$ cat config.mk
export PLATFORM = asap7
export DESIGN_NAME = dbus_ctrl_flat
export DESIGN_NICKNAME = d
export VERILOG_FILES = /design/src/rtl/dbus_ctrl_if.sv /design/src/rtl/dbus_ctrl.sv /design/src/flat_wrapper.sv
export SDC_FILE = /design/constraint.sdc
export NUM_CORES = 1
export LEC_CHECK = 0
export BUFFER_PORTS_ARGS = -buffer_cell BUFx2_ASAP7_75t_R
export CAP_MARGIN = 25
export CORE_MARGIN = 2.5
export CORE_UTILIZATION = 30
export CORNER = TC
export CTS_BUF_LIST = BUFx4_ASAP7_75t_R
export DETAILED_ROUTE_END_ITERATION = 12
export PLACE_DENSITY = 0.66
export SYNTH_ARGS = -nofsm -noshare
export SYNTH_HDL_FRONTEND = slang
export SYNTH_SLANG_ARGS = --single-unit
export TNS_END_PERCENT = 30
$ cat constraint.sdc
# times in ps, capacitances in fF
create_clock -name clk -period 380 [get_ports clk]
set_input_delay 19 -clock clk [delete_from_list [all_inputs] [get_ports clk]]
set_output_delay 19 -clock clk [all_outputs]
set_load 1 [all_outputs]
$ cat src/rtl/dbus_ctrl_if.sv
// dbus_ctrl_if: core memory-stage request port plus external bus port of dbus_ctrl
interface dbus_ctrl_if;
  logic        c_req;
  logic        c_write;
  logic [1:0]  c_size;
  logic [31:0] c_addr;
  logic [31:0] c_wdata;
  logic [31:0] c_rdata;
  logic        c_stall;
  logic        c_fault;
  logic        b_mreq;
  logic        b_write;
  logic [1:0]  b_size;
  logic [31:0] b_addr;
  logic [31:0] b_dout;
  logic        b_oe;
  logic [31:0] b_din;
  logic        b_ack_n;
  modport master (
    output c_req, c_write, c_size, c_addr, c_wdata, b_din, b_ack_n,
    input  c_rdata, c_stall, c_fault, b_mreq, b_write, b_size, b_addr, b_dout, b_oe
  );
  modport slave (
    input  c_req, c_write, c_size, c_addr, c_wdata, b_din, b_ack_n,
    output c_rdata, c_stall, c_fault, b_mreq, b_write, b_size, b_addr, b_dout, b_oe
  );
endinterface

$ cat src/rtl/dbus_ctrl.sv
// dbus_ctrl: core data-access to external bus bridge with alignment fault detection.
// Optional access timeout enabled by defining BUS_TIMEOUT_EN.
module dbus_ctrl #(
  parameter int TIMEOUT = 15
) (
  input logic       clk,
  input logic       rst,
  dbus_ctrl_if.slave bus
);
  typedef enum logic [1:0] {IDLE, ACCESS, DONE} state_t;
  state_t      state_q, state_d;
  logic        mreq_q, mreq_d, write_q, write_d, fault_q, fault_d, aligned;
  logic [1:0]  size_q, size_d;
  logic [31:0] addr_q, addr_d, dout_q, dout_d, rdata_q, rdata_d, repl;
  if (TIMEOUT < 1) begin : g_bad_timeout
    $error("TIMEOUT must be at least 1");
  end
`ifdef BUS_TIMEOUT_EN
  localparam int CW = $clog2(TIMEOUT + 1);
  logic [CW-1:0] cnt_q, cnt_d;
`endif
  always_comb begin
    aligned = bus.c_size == 2'b00 || (bus.c_size == 2'b01 && !bus.c_addr[0]) ||
              (bus.c_size == 2'b10 && bus.c_addr[1:0] == 2'b00);
    repl = bus.c_size == 2'b00 ? {4{bus.c_wdata[7:0]}} :
           bus.c_size == 2'b01 ? {2{bus.c_wdata[15:0]}} : bus.c_wdata;
    state_d = state_q;
    mreq_d  = mreq_q;
    write_d = write_q;
    size_d  = size_q;
    addr_d  = addr_q;
    dout_d  = dout_q;
    rdata_d = rdata_q;
    fault_d = 1'b0;
`ifdef BUS_TIMEOUT_EN
    cnt_d   = cnt_q;
`endif
    case (state_q)
      IDLE: if (bus.c_req) begin
        if (aligned) begin
          state_d = ACCESS;
          mreq_d  = 1'b1;
          write_d = bus.c_write;
          size_d  = bus.c_size;
          addr_d  = bus.c_addr;
          dout_d  = repl;
`ifdef BUS_TIMEOUT_EN
          cnt_d   = '0;
`endif
        end else begin
          state_d = DONE;
          fault_d = 1'b1;
        end
      end
      ACCESS: if (!bus.b_ack_n) begin
        state_d = DONE;
        mreq_d  = 1'b0;
        rdata_d = write_q ? rdata_q : bus.b_din;
      end
`ifdef BUS_TIMEOUT_EN
      // ack is tested first so a late ack on the limit cycle still completes normally
      else if (cnt_q == CW'(TIMEOUT - 1)) begin
        state_d = DONE;
        mreq_d  = 1'b0;
        fault_d = 1'b1;
        rdata_d = '0;
      end else cnt_d = cnt_q + 1'b1;
`endif
      default: state_d = IDLE;
    endcase
  end
  always_ff @(posedge clk or posedge rst) begin
    if (rst) begin
      state_q <= IDLE;
      mreq_q  <= 1'b0;
      write_q <= 1'b0;
      size_q  <= 2'b00;
      addr_q  <= '0;
      dout_q  <= '0;
      rdata_q <= '0;
      fault_q <= 1'b0;
`ifdef BUS_TIMEOUT_EN
      cnt_q   <= '0;
`endif
    end else begin
      state_q <= state_d;
      mreq_q  <= mreq_d;
      write_q <= write_d;
      size_q  <= size_d;
      addr_q  <= addr_d;
      dout_q  <= dout_d;
      rdata_q <= rdata_d;
      fault_q <= fault_d;
`ifdef BUS_TIMEOUT_EN
      cnt_q   <= cnt_d;
`endif
    end
  end
  assign bus.c_stall = (state_q == IDLE && bus.c_req && aligned) || state_q == ACCESS;
  assign bus.c_rdata = rdata_q;
  assign bus.c_fault = fault_q;
  assign bus.b_mreq  = mreq_q;
  assign bus.b_write = write_q;
  assign bus.b_size  = size_q;
  assign bus.b_addr  = addr_q;
  assign bus.b_dout  = dout_q;
  assign bus.b_oe    = mreq_q & write_q;
endmodule
$ cat src/flat_wrapper.sv
// flat-port wrapper written by rule: the top's interface ports become plain ports
module dbus_ctrl_flat 
#(
  parameter int TIMEOUT = 15
)
  (clk, rst, bus_c_req, bus_c_write, bus_c_size, bus_c_addr, bus_c_wdata, bus_b_din, bus_b_ack_n, bus_c_rdata, bus_c_stall, bus_c_fault, bus_b_mreq, bus_b_write, bus_b_size, bus_b_addr, bus_b_dout, bus_b_oe);
  dbus_ctrl_if bus_i ();
  input logic clk;
  input logic rst;
  input wire logic [$bits(bus_i.c_req)-1:0] bus_c_req;
  input wire logic [$bits(bus_i.c_write)-1:0] bus_c_write;
  input wire logic [$bits(bus_i.c_size)-1:0] bus_c_size;
  input wire logic [$bits(bus_i.c_addr)-1:0] bus_c_addr;
  input wire logic [$bits(bus_i.c_wdata)-1:0] bus_c_wdata;
  input wire logic [$bits(bus_i.b_din)-1:0] bus_b_din;
  input wire logic [$bits(bus_i.b_ack_n)-1:0] bus_b_ack_n;
  output wire logic [$bits(bus_i.c_rdata)-1:0] bus_c_rdata;
  output wire logic [$bits(bus_i.c_stall)-1:0] bus_c_stall;
  output wire logic [$bits(bus_i.c_fault)-1:0] bus_c_fault;
  output wire logic [$bits(bus_i.b_mreq)-1:0] bus_b_mreq;
  output wire logic [$bits(bus_i.b_write)-1:0] bus_b_write;
  output wire logic [$bits(bus_i.b_size)-1:0] bus_b_size;
  output wire logic [$bits(bus_i.b_addr)-1:0] bus_b_addr;
  output wire logic [$bits(bus_i.b_dout)-1:0] bus_b_dout;
  output wire logic [$bits(bus_i.b_oe)-1:0] bus_b_oe;
  assign bus_i.c_req = bus_c_req;
  assign bus_i.c_write = bus_c_write;
  assign bus_i.c_size = bus_c_size;
  assign bus_i.c_addr = bus_c_addr;
  assign bus_i.c_wdata = bus_c_wdata;
  assign bus_i.b_din = bus_b_din;
  assign bus_i.b_ack_n = bus_b_ack_n;
  assign bus_c_rdata = bus_i.c_rdata;
  assign bus_c_stall = bus_i.c_stall;
  assign bus_c_fault = bus_i.c_fault;
  assign bus_b_mreq = bus_i.b_mreq;
  assign bus_b_write = bus_i.b_write;
  assign bus_b_size = bus_i.b_size;
  assign bus_b_addr = bus_i.b_addr;
  assign bus_b_dout = bus_i.b_dout;
  assign bus_b_oe = bus_i.b_oe;
  dbus_ctrl #(.TIMEOUT(TIMEOUT)) u_core (.clk(clk), .rst(rst), .bus(bus_i));
endmodule
## Word-level counts from Yosys, hierarchy flattened

Cells that the tools add are included.

- Muxes and demuxes: 13
- Reductions and logical operators: 16
- Bitwise operators: 3
- Equality and inequality tests: 6

Operators with widths:

| operator | count |
|---|---|
| $mux W32 | 2 |
| $logic_not A2 Y1 | 3 |
| $mux W1 | 6 |
| $mux W2 | 3 |
| $reduce_and A3 Y1 | 2 |
| $eq A2 B1 Y1 const B | 2 |
| $logic_and A1 B1 Y1 | 4 |
| $ne A2 B2 Y1 const B | 2 |
| $pmux W2 S2 | 1 |
| $reduce_and A4 Y1 | 1 |
| $logic_or A1 B1 Y1 | 3 |
| $eq A2 B2 Y1 const B | 1 |
| $ne A2 B1 Y1 const B | 1 |
| $not A1 Y1 | 2 |
| $pmux W1 S2 | 1 |
| $reduce_and A2 Y1 | 1 |
| $reduce_bool A2 Y1 | 1 |
| $and A1 B1 Y1 | 1 |
| $logic_not A1 Y1 | 1 |

- Register bits after elaboration: 103
- Bits of input ports: 103
- Logic and storage cells: 46

## Depth between registers and ports, before layout

Gate-level depths: netlist of run 1.

- Word-level depth: 7
- Gate-level depth with buffers: 8
- Depth with buffers taken out: 4

## Worst setup path after synthesis of run 1

No wires, ideal clock.

- Path type: register to register
- From: reg u_core.state_q[1]
- To: reg u_core.rdata_q[10], in the netlist u_core.bus.c_rdata[10]
- Stages on the path, launching flop included: 7
- Slack: 142.2 ps
- Setup time: 18.8 ps
- Arrival time: 219.0 ps
- Path through: DFFASRHQNx1 INVx1 OR4x1 BUFx4f BUFx3 NAND2x1 OA21x2

- Cells in the longest elaborated chain, start to end: 2

RTL lines:

| what | RTL line | RTL |
|---|---|---|
| from (decl) | dbus_ctrl.sv:11 | `state_t state_q, state_d;` |
| from (signal assigned) | dbus_ctrl.sv:86 | `state_q <= state_d;` |
| $eq A2 B1 Y1 | dbus_ctrl.sv:38 | `case (state_q)` |
| $reduce_and A3 Y1 (no source line) | - |  |
| to (signal assigned) | dbus_ctrl.sv:92 | `rdata_q <= rdata_d;` |
| to (decl) | dbus_ctrl.sv:14 | `logic [31:0] addr_q, addr_d, dout_q, dout_d, rdata_q, rdata_d, repl;` |

No other way between the ends.
A chain may end at the register's enable or synchronous reset.

## Final worst setup path of run 1

- From: reg u_core.state_q[0]
- To: out bus_c_stall

- Cells in the longest elaborated chain, start to end: 4
- Elaborated cells on any way between the ends: 5
- Those cells by class: eq/ne (1); reduce/logical (4)

RTL lines:

| what | RTL line | RTL |
|---|---|---|
| $logic_not A2 Y1 | dbus_ctrl.sv:99 | `assign bus.c_stall = (state_q == IDLE && bus.c_req && aligned) \|\| state_q == ACCESS;` |
| $logic_and A1 B1 Y1 (2 in a row) | dbus_ctrl.sv:99 |  |
| $logic_or A1 B1 Y1 * | dbus_ctrl.sv:99 |  |
| to (decl) | flat_wrapper.sv:18 | `output wire logic [$bits(bus_i.c_stall)-1:0] bus_c_stall;` |

Mark *: on every way between the ends. The rest lies on a longest branch, timed or not.

==> results of run 1 <==
## sequential cells by signal (all words and copies together), names as in the netlist
register	count
u_core.bus.b_write	1
u_core.bus.c_fault	1
u_core.state_q	2
u_core.bus.b_dout	32
u_core.bus.b_mreq	1
u_core.bus.b_addr	32
u_core.bus.c_rdata	32
u_core.bus.b_size	2
## area by class of cell
type | count | share of cell area (%)
clock buffer | 9 | 0.840
clock inverter | 7 | 0.840
inverter | 106 | 4.31
multi-input combinational | 278 | 23.6
sequential | 103 | 35.7
tap | 112 | 2.99
tie | 103 | 4.12
timing repair buffer | 411 | 27.6
## through the flow
step	utilization, %	setup WS, ps
5_1_grt	46.7	22.1
3_3_place_gp	39.7	71.0
3_5_place_dp	39.7	68.8
2_1_floorplan	-	87.2
6_report	46.7	39.7
4_1_cts	46.0	33.8
## cells in the final DEF (no fill, tap or decap)
cell / Yosys / routed
AND2x2: 32 / 32
AND4x1: 1 / 1
AND5x1: 1 / 1
AO21x1: 44 / 43
AO21x2: 0 / 1
BUFx2: 10 / 405
BUFx3: 10 / 4
BUFx4: 0 / 9
BUFx6f: 5 / 2
CKINVDCx6p67: 0 / 1
DFFASRHQNx1: 103 / 103
INVx1: 105 / 104
INVx2: 0 / 1
INVx3: 0 / 2
INVx4: 1 / 2
INVx6: 0 / 3
NAND2x1: 44 / 44
NAND3x1: 1 / 1
NOR2x1: 4 / 4
OA21x2: 92 / 92
OR2x2: 48 / 48
OR3x1: 10 / 10
OR4x1: 1 / 1
TIEHIx1: 1 / 103
## power by group
part	switching [W]	leakage, nW	internal [W]	total [W]
Combinational	0.000256	57.9	0.000355	0.000612
Clock	0.000119	1.94	0.0000544	0.000173
Sequential	0.0000683	19.2	0.000504	0.000572
Total	0.000443	79.1	0.000914	0.00136
## cells by family (layout without fill, tap and decap cells)
kind of cell	count (synthesis)	in the layout
AO/OA/AOI/OAI	136	136
buffers and inverters	135	533
flip-flops	103	103
other	1	103
AND/OR/NAND/NOR	142	142
## worst max-delay path: stages (launching register included)
cell and delay (ps):
DFFASRHQNx1 88, NAND3x1 16, AO21x2 34, INVx4 49, OR2x2 41, BUFx2 22
## worst max path at each step
stage	startpoint	endpoint	slack [ps]	depth (start not counted)
5_1_grt	u_core.state_q[0]$_DFFE_PP0P_	bus_c_stall	22	5
3_3_place_gp	u_core.state_q[0]$_DFFE_PP0P_	u_core.bus.b_dout[17]$_DFFE_PP0P_	71	5
6_report	u_core.state_q[0]$_DFFE_PP0P_	bus_c_stall	40	5
4_1_cts	u_core.state_q[0]$_DFFE_PP0P_	bus_c_stall	34	5
2_1_floorplan	rst	u_core.bus.b_addr[0]$_DFFE_PP0P_	87	1
3_5_place_dp	u_core.state_q[0]$_DFFE_PP0P_	u_core.bus.b_dout[21]$_DFFE_PP0P_	69	5
## per-layer routing
metal / wire length [um] / GRT usage (%) / vias to the layer above / part of all wire, %
M6: 0 / 0 / 0 / 0
M2: 786 / 12.8 / 3297 / 35
M5: 126 / 2.37 / 0 / 5.6
M4: 364 / 4.49 / 109 / 16
M3: 984 / 11.4 / 403 / 44
M1: - / - / 2459 / -
M7: 0 / 0 / - / 0
## repair_timing
| item | 4_1_cts | 5_1_grt |
|---|---|---|
| setup endpoints to repair | 0 | 0 |
| endpoints found under the hold margin | 135 | 21 |
| hold buffers | 179 | 21 |
==> out/metrics.cfg, run 1 <==
[status]
outcome=finished clean

[sta]
max_slew.worst_pin.slew_ps=198
fin_crit_ps=340
fin_crit_sh_pct=89.6
setup_violations=0
grt_setup_unrepaired=no
fin_tns_setup_ps=0
final_slew_violations=0
finalHoldWorstSlack_ps=4.57
fin_skew_ps=4.34
hold_viol=0
max_slew_margin_pct=38.1
max_freq_ghz=2.94

[power_and_ir_drop]
power_w=0.00136
power-per-cell-area_mw_per_mm2=12400
static-leakage-power_nw=79.1
worst_voltage_drop_across_the_vdd_grid_mv=3.92

[floorplan]
floorplan.die.height_um=20.6
dieArea_um2=423
io_pins=206
floorplan.rows=56
core_um2=234
die_w_um=20.6
initial_utilization_pct=31.1

[setup_path]
r2r-end=u_core.bus.b_addr[4]$_DFFE_PP0P_
worst-endpoint-arrival_ps=321
r2r-start=u_core.state_q[0]$_DFFE_PP0P_
worst-path-max-fanout=58
crit_path_start_kind=register
setup.reg_to_reg.worst_slack_ps=48
path_depth_of_the_worst_reg2reg_path=5
worstSetupPathType=register to output pin
crit_path_end_kind=output pin
cp.required_ps=361

[final_layout]
antenna_diode_count=0
fillers=1181
regArea_um2=39.0
final_layout_size_suffix_gt1_share_pct=59.2
area_of_the_multi_input_gates_um2=25.8
final-instance-count-excl-fill=1129
area_growth_syn_to_layout_pct=50.2
fin_area_um2=109
nNetsFinal=1115

[routing]
number_of_nets_with_antenna_violations_after_detailed_routing=0
postRouteWirelength_um=2260
dr_total_vias=6268
first_pass_iters=3
drt_iter0_drc=108
wire_per_inst_um=2.00
route.detailed.drc=0
post_drt_via_cell_ratio=5.55

[synthesis]
post_synth_fa_ha_maj_area_fraction_pct=0
yosysTopAreaCell=DFFASRHQNx1
compound_gate_fraction_of_synth_area_pct=18.2
synth-seq-cells=103
synth_top_area_share_pct=53.6
yosys-top-cells-area=DFFASRHQNx1 54%, OA21x2 13%, INVx1 6.3%
xor_xnor_cell_area_share_of_the_yosys_netlist_pct=0
synth_seq_area_share_pct=53.6
synth.yosys.warnings=1
synthDistinctLibCells=20
post-synth-top-count-cell=INVx1
post_synth_and_or_nand_nor_area_fraction_pct=17.2
synthesis.instances=517
postSynthAreaPerCell_um2=0.141
dominantRegCellSynth=DFFASRHQNx1
yosys-top-cells-count=105 x INVx1, 103 x DFFASRHQNx1, 92 x OA21x2
synth_async_sr_flop_share_pct=100
synth.cell_area_um2=72.8
synth_comb_area_leader=compound AO/OA/AOI/OAI gates

[hold_path]
min_delay_path_depth=4
holdPathEnd=u_core.bus.b_dout[15]$_DFFE_PP0P_
hp-start=bus_c_wdata[15]
worstHoldPathType=primary input to register

[clock_tree]
cts_made_buffers=9
cts.repair_timing.setup_buffer_count=0
cts_repair_resize_count=0
htree_levels=3
root_buffer=BUFx4
numClockSinks=103
cts.path.max_buffers=2
clk_pin_slew_worst_paths_ps=32
cts_tree=built
worst_skew_pair.late_latency_ps=67

[flow_run]
cap_violations=0

[place]
port-buffer-count=205
dpl.cell_count=913
routabilityCongestion=0.535
dp_hpwl_um=1600
place_area_um2=92.9

[global_route]
grt.total_usage_pct=6.27
vias_in_the_first_global_route=6033
remaining_global_route_overflow=0
grt_max_degree=65
first_pass_grt_wire_length_um=3390

Note: power is estimated with default switching activity, not from simulation.
==> run 2, diff against run 1 <==
Settings changed: CAP_MARGIN 25 to unset, CORE_UTILIZATION 30 to 52, PLACE_DENSITY 0.66 to 0.95.
==> run 2 against run 1 <==
Worst setup slack got worse by 17 ps; the flow now finishes with violations (hold timing); final area fell by 4.9%; via count rose by 0.99%; largest power group unchanged.
==> out/metrics.cfg, run 2 (synthesis results as in run 1) <==
[final_layout]
fin_area_um2=104
layout_commonest_cell=BUFx2
antenna_diode_count=0
nNetsFinal=1054
final_layout_size_suffix_gt1_share_pct=56.6
most-common-layout-cells=344 x BUFx2, 104 x INVx1, 103 x DFFASRHQNx1, 103 x TIEHIx1, 92 x OA21x2
area_growth_syn_to_layout_pct=42.9
final-instance-count-excl-fill=1042

[sta]
hold_viol=3
fin_skew_ps=5.43
fin_crit_ps=358
post-route-worst-setup-slack_ps=22.3
fin_crit_sh_pct=94.1
finalHoldWorstSlack_ps=-7.22
max_slew_margin_pct=29.7
max_freq_ghz=2.80
max_slew.worst_pin.slew_ps=225
fin_tns_setup_ps=0
setup_violations=0
final_slew_violations=0
grt_setup_unrepaired=no

[clock_tree]
numClockSinks=103
root_buffer=BUFx4
cts.repair_timing.setup_buffer_count=0
cts_tree=built
worst_skew_pair.late_latency_ps=66
clk_pin_slew_worst_paths_ps=30
htree_levels=3
cts_made_buffers=9
cts.path.max_buffers=2

[floorplan]
die_w_um=16.8
floorplan.die.height_um=16.8
dieArea_um2=283
core_um2=137
io_pins=206
floorplan.rows=43
initial_utilization_pct=53.3

[routing]
drt_iter0_drc=143
postRouteWirelength_um=2220
route.detailed.drc=0
wire_per_inst_um=2.13
number_of_nets_with_antenna_violations_after_detailed_routing=0
first_pass_iters=4
dr_total_vias=6330
post_drt_via_cell_ratio=6.07

[place]
dp_hpwl_um=1570
place_area_um2=92.3
detailedPlace.worstSlack_ps=76.7
routabilityCongestion=0.585
port-buffer-count=205
dpl.cell_count=887

[setup_path]
worstSetupPathType=register to output pin
worst-path-max-fanout=33
crit_path_start_kind=register
r2r-end=u_core.bus.b_dout[19]$_DFFE_PP0P_
setup.reg_to_reg.worst_slack_ps=59
path_depth_of_the_worst_reg2reg_path=5
cp.required_ps=361
crit_path_end_kind=output pin
r2r-start=u_core.state_q[0]$_DFFE_PP0P_
worst-endpoint-arrival_ps=339

[power_and_ir_drop]
power-per-cell-area_mw_per_mm2=12700
power_frac_seq_pct=43.5
comb_power_share_pct=44.1
power.internal_w=0.000890
swShare_pct=32.8
static-leakage-power_nw=75.2
power.net_switching_w=0.000434
worst_voltage_drop_across_the_vdd_grid_mv=4.85
share_of_total_power_in_the_clock_network_pct=12.4

[status]
failed_checks=hold timing
outcome=finished with violations

[global_route]
remaining_global_route_overflow=0
grt_max_degree=61
vias_in_the_first_global_route=5913
grt.total_usage_pct=9.18
first_pass_grt_wire_length_um=3270

[flow_run]
cap_violations=0

[hold_path]
worstHoldPathType=primary input to asynchronous set/reset pin

==> run 2: cell count changes in the layout (fill, tap and decap cells not counted), sizes merged <==
cell / previous run / this run
CKINVDC: 1 / 0
BUF: 420 / 361
INV: 112 / 111
==> run 2: critical path: stages, from the launching register on <==
cell         delay (ps)
DFFASRHQNx1          89
NAND3x1              27
AO21x2               52
INVx5                40
OR2x2                34
BUFx2                21
==> run 2: how the worst max path moves through the flow <==
stage	startpoint	depth (start not counted)	slack, ps	endpoint
floorplan	rst	1	87	u_core.bus.b_addr[0]$_DFFE_PP0P_
global route	u_core.state_q[0]$_DFFE_PP0P_	5	4	bus_c_stall
CTS	u_core.state_q[0]$_DFFE_PP0P_	5	19	bus_c_stall
global placement	u_core.state_q[0]$_DFFE_PP0P_	5	81	u_core.bus.b_dout[19]$_DFFE_PP0P_
detailed placement	bus_c_size[0]	6	77	u_core.bus.b_dout[8]$_DFFE_PP0P_
finish	u_core.state_q[0]$_DFFE_PP0P_	5	22	bus_c_stall
==> run 2: layout make-up <==
cell class,count,area [um^2]
Timing Repair Buffer,350,25.9
Clock buffer,11,1.12
Multi-Input combinational cell,278,25.8
Clock inverter,5,0.408
Tie cell,103,4.51
Fill cell,611,32.7
Sequential cell,103,39.0
Inverter,106,4.72
Tap cell,86,2.51
==> run 2: layer usage <==
layer	vias up	GRT usage, %	routed length, um	share of wire (%)
M2	3329	17.9	670	30
M7	-	0	0	0
M1	2337	-	-	-
M6	0	0	0	0
M4	103	6.28	398	18
M5	0	3.41	122	5.5
M3	561	17.6	1030	46
==> run 2: what timing repair did <==
item                                    4_1_cts  5_1_grt
hold buffers                                124       15
endpoints found under the setup margin        0        1
endpoints found under the hold margin       138       15
gates resized for setup                       0        1
==> run 2: stage by stage <==
| stage | hold WS [ps] | power (W) | util, % |
|---|---|---|---|
| floorplan | 26.9 | 0.000929 | - |
| global placement | 46.3 | 0.00113 | 67.6 |
| detailed placement | 46.4 | 0.00114 | 67.6 |
| CTS | 0.154 | 0.00132 | 75.3 |
| global route | 0.0702 | 0.00137 | 76.1 |
| finish | -7.22 | 0.00132 | 76.1 |
==> run 2: power by group through the flow <==
stage | Combinational [W] | Clock (W) | Sequential [W]
3_3_place_gp | 0.000548 | 0 | 0.000581
2_1_floorplan | 0.000353 | 0 | 0.000577
4_1_cts | 0.000578 | 0.000165 | 0.000574
3_5_place_dp | 0.000553 | 0 | 0.000585
5_1_grt | 0.000616 | 0.000173 | 0.000583
6_report | 0.000584 | 0.000164 | 0.000576
==> run 3, diff against run 2 <==
Settings changed: CELL_PAD_IN_SITES_DETAIL_PLACEMENT set to 1, CELL_PAD_IN_SITES_GLOBAL_PLACEMENT set to 1, CORE_UTILIZATION 52 to 40.
==> run 3 against run 2 <==
The run now ends clean; sequential share of layout area fell by 0.42 points; worst setup slack improved by 15 ps; cell count grew 2.2%; combinational power is 2% higher; critical endpoint unchanged; final area increased by 1.1%; fmax increased by 4.3%; highest routed layer unchanged; clock power is 4% higher; core utilization down 17 points; largest power group unchanged; first-iteration DRC count rose by 17%.
==> out/metrics.cfg, run 3 (synthesis results as in run 1) <==
[sta]
max_slew_margin_pct=56.9
final_slew_violations=0
post-route-worst-setup-slack_ps=37.0
max_freq_ghz=2.92
grt_setup_unrepaired=no
fin_tns_setup_ps=0
fin_crit_ps=343
hold_viol=0
max_slew.worst_pin.slew_ps=138
fin_crit_sh_pct=90.3
fin_skew_ps=4.54
setup_violations=0

[global_route]
vias_in_the_first_global_route=6424
grt_max_degree=71
first_pass_grt_wire_length_um=3920
grt.total_usage_pct=9.29
remaining_global_route_overflow=0

[place]
dp_hpwl_um=1770
detailedPlace.worstSlack_ps=99.0
port-buffer-count=205
routabilityCongestion=0.555
place_area_um2=92.7

[clock_tree]
cts_repair_resize_count=0
root_buffer=BUFx4
cts.path.max_buffers=2
htree_levels=3
cts_made_buffers=9
numClockSinks=103
worst_skew_pair.late_latency_ps=66
cts_tree=built
clk_pin_slew_worst_paths_ps=32

[routing]
first_pass_iters=4
number_of_nets_with_antenna_violations_after_detailed_routing=0
postRouteWirelength_um=2710
post_drt_via_cell_ratio=6.03
route.detailed.drc=0
drt_iter0_drc=167
wire_per_inst_um=2.54
dr_total_vias=6418

[setup_path]
crit_path_end_kind=output pin
worstSetupPathType=register to output pin
crit_path_start_kind=register
r2r-end=u_core.bus.c_rdata[27]$_DFFE_PP0P_
worst-path-max-fanout=58
setup.reg_to_reg.worst_slack_ps=88
r2r-start=u_core.state_q[1]$_DFFE_PP0P_
worst-endpoint-arrival_ps=324
cp.required_ps=361
path_depth_of_the_worst_reg2reg_path=5

[power_and_ir_drop]
static-leakage-power_nw=76.1
worst_voltage_drop_across_the_vdd_grid_mv=3.07
power_w=0.00135
power-per-cell-area_mw_per_mm2=12800

[final_layout]
fin_area_um2=105
most-common-layout-cells=355 x BUFx2, 104 x INVx1, 103 x DFFASRHQNx1, 103 x TIEHIx1, 92 x OA21x2
antenna_diode_count=0
final_layout_size_suffix_gt1_share_pct=57.1
layout_commonest_cell=BUFx2
area_growth_syn_to_layout_pct=44.5
nNetsFinal=1065

[hold_path]
min_delay_path_depth=4
hp-start=bus_b_din[25]
worstHoldPathType=primary input to register
holdPathEnd=u_core.bus.c_rdata[25]$_DFFE_PP0P_

[flow_run]
cap_violations=0

[status]
outcome=finished clean

[floorplan]
floorplan.rows=49
io_pins=206
floorplan.die.height_um=18.5
die_w_um=18.5
dieArea_um2=342
initial_utilization_pct=40.9
core_um2=178

-- run 3: cell count changes in the layout (fill, tap and decap cells not counted) --
cell,delta
BUFx2,+11
INVx2,-2
INVx3,+2
BUFx4,-1
INVx5,+1
-- run 3: metrics by stage --
| step | cells | utilization [%] | hold WS [ps] |
|---|---|---|---|
| 2_1_floorplan | 619 | - | 26.9 |
| 3_3_place_gp | 899 | 52.1 | 46.2 |
| 3_5_place_dp | 899 | 52.1 | 46.4 |
| 4_1_cts | 1050 | 58.5 | 0.0728 |
| 5_1_grt | 1065 | 59.1 | -0.450 |
| 6_report | 1065 | 59.1 | 3.05 |
-- run 3: cell type report --
class	instances	area, um^2
fill	1438	72.7
sequential	103	39.0
timing repair buffer	361	26.7
multi-input combinational	278	25.8
inverter	106	4.71
tie	103	4.51
tap	98	2.86
clock buffer	10	1.02
clock inverter	6	0.554
-- run 3: worst max-delay path: stages, from the launching register on --
cell and delay (ps):
DFFASRHQNx1 87, NAND3x1 16, AO21x2 34, INVx4 50
OR2x2 42, BUFx2 20
-- run 3: worst max path at each step --
stage	depth (start not counted)	startpoint	end
6_report	5	u_core.state_q[0]$_DFFE_PP0P_	bus_c_stall
5_1_grt	5	u_core.state_q[0]$_DFFE_PP0P_	bus_c_stall
4_1_cts	5	u_core.state_q[0]$_DFFE_PP0P_	bus_c_stall
3_5_place_dp	5	u_core.state_q[1]$_DFFE_PP0P_	u_core.bus.c_rdata[3]$_DFFE_PP0P_
3_3_place_gp	5	u_core.state_q[1]$_DFFE_PP0P_	u_core.bus.c_rdata[4]$_DFFE_PP0P_
2_1_floorplan	1	rst	u_core.bus.b_addr[0]$_DFFE_PP0P_
-- run 3: per-layer routing --
metal  up-vias  track usage, %  routed length (um)
M2        3448            17.5                 858
M5           0            3.09                 132
M1        2359               -                   -
M3         518            19.1                1320
M7           -               0                   0
M4          93            5.76                 399
M6           0               0                   0
-- run 3: what timing repair did --
action | in CTS | in global routing
endpoints found under the hold margin | 117 | 15
setup buffers | 0 | 0
hold buffers | 135 | 15
-- run 3: where the power goes --
part | switching, W | total, W | leakage, nW | internal [W]
logic | 0.000267 | 0.000597 | 55.0 | 0.000330
clock network | 0.000114 | 0.000170 | 1.86 | 0.0000564
registers | 0.0000781 | 0.000582 | 19.2 | 0.000504
total | 0.000459 | 0.00135 | 76.1 | 0.000890
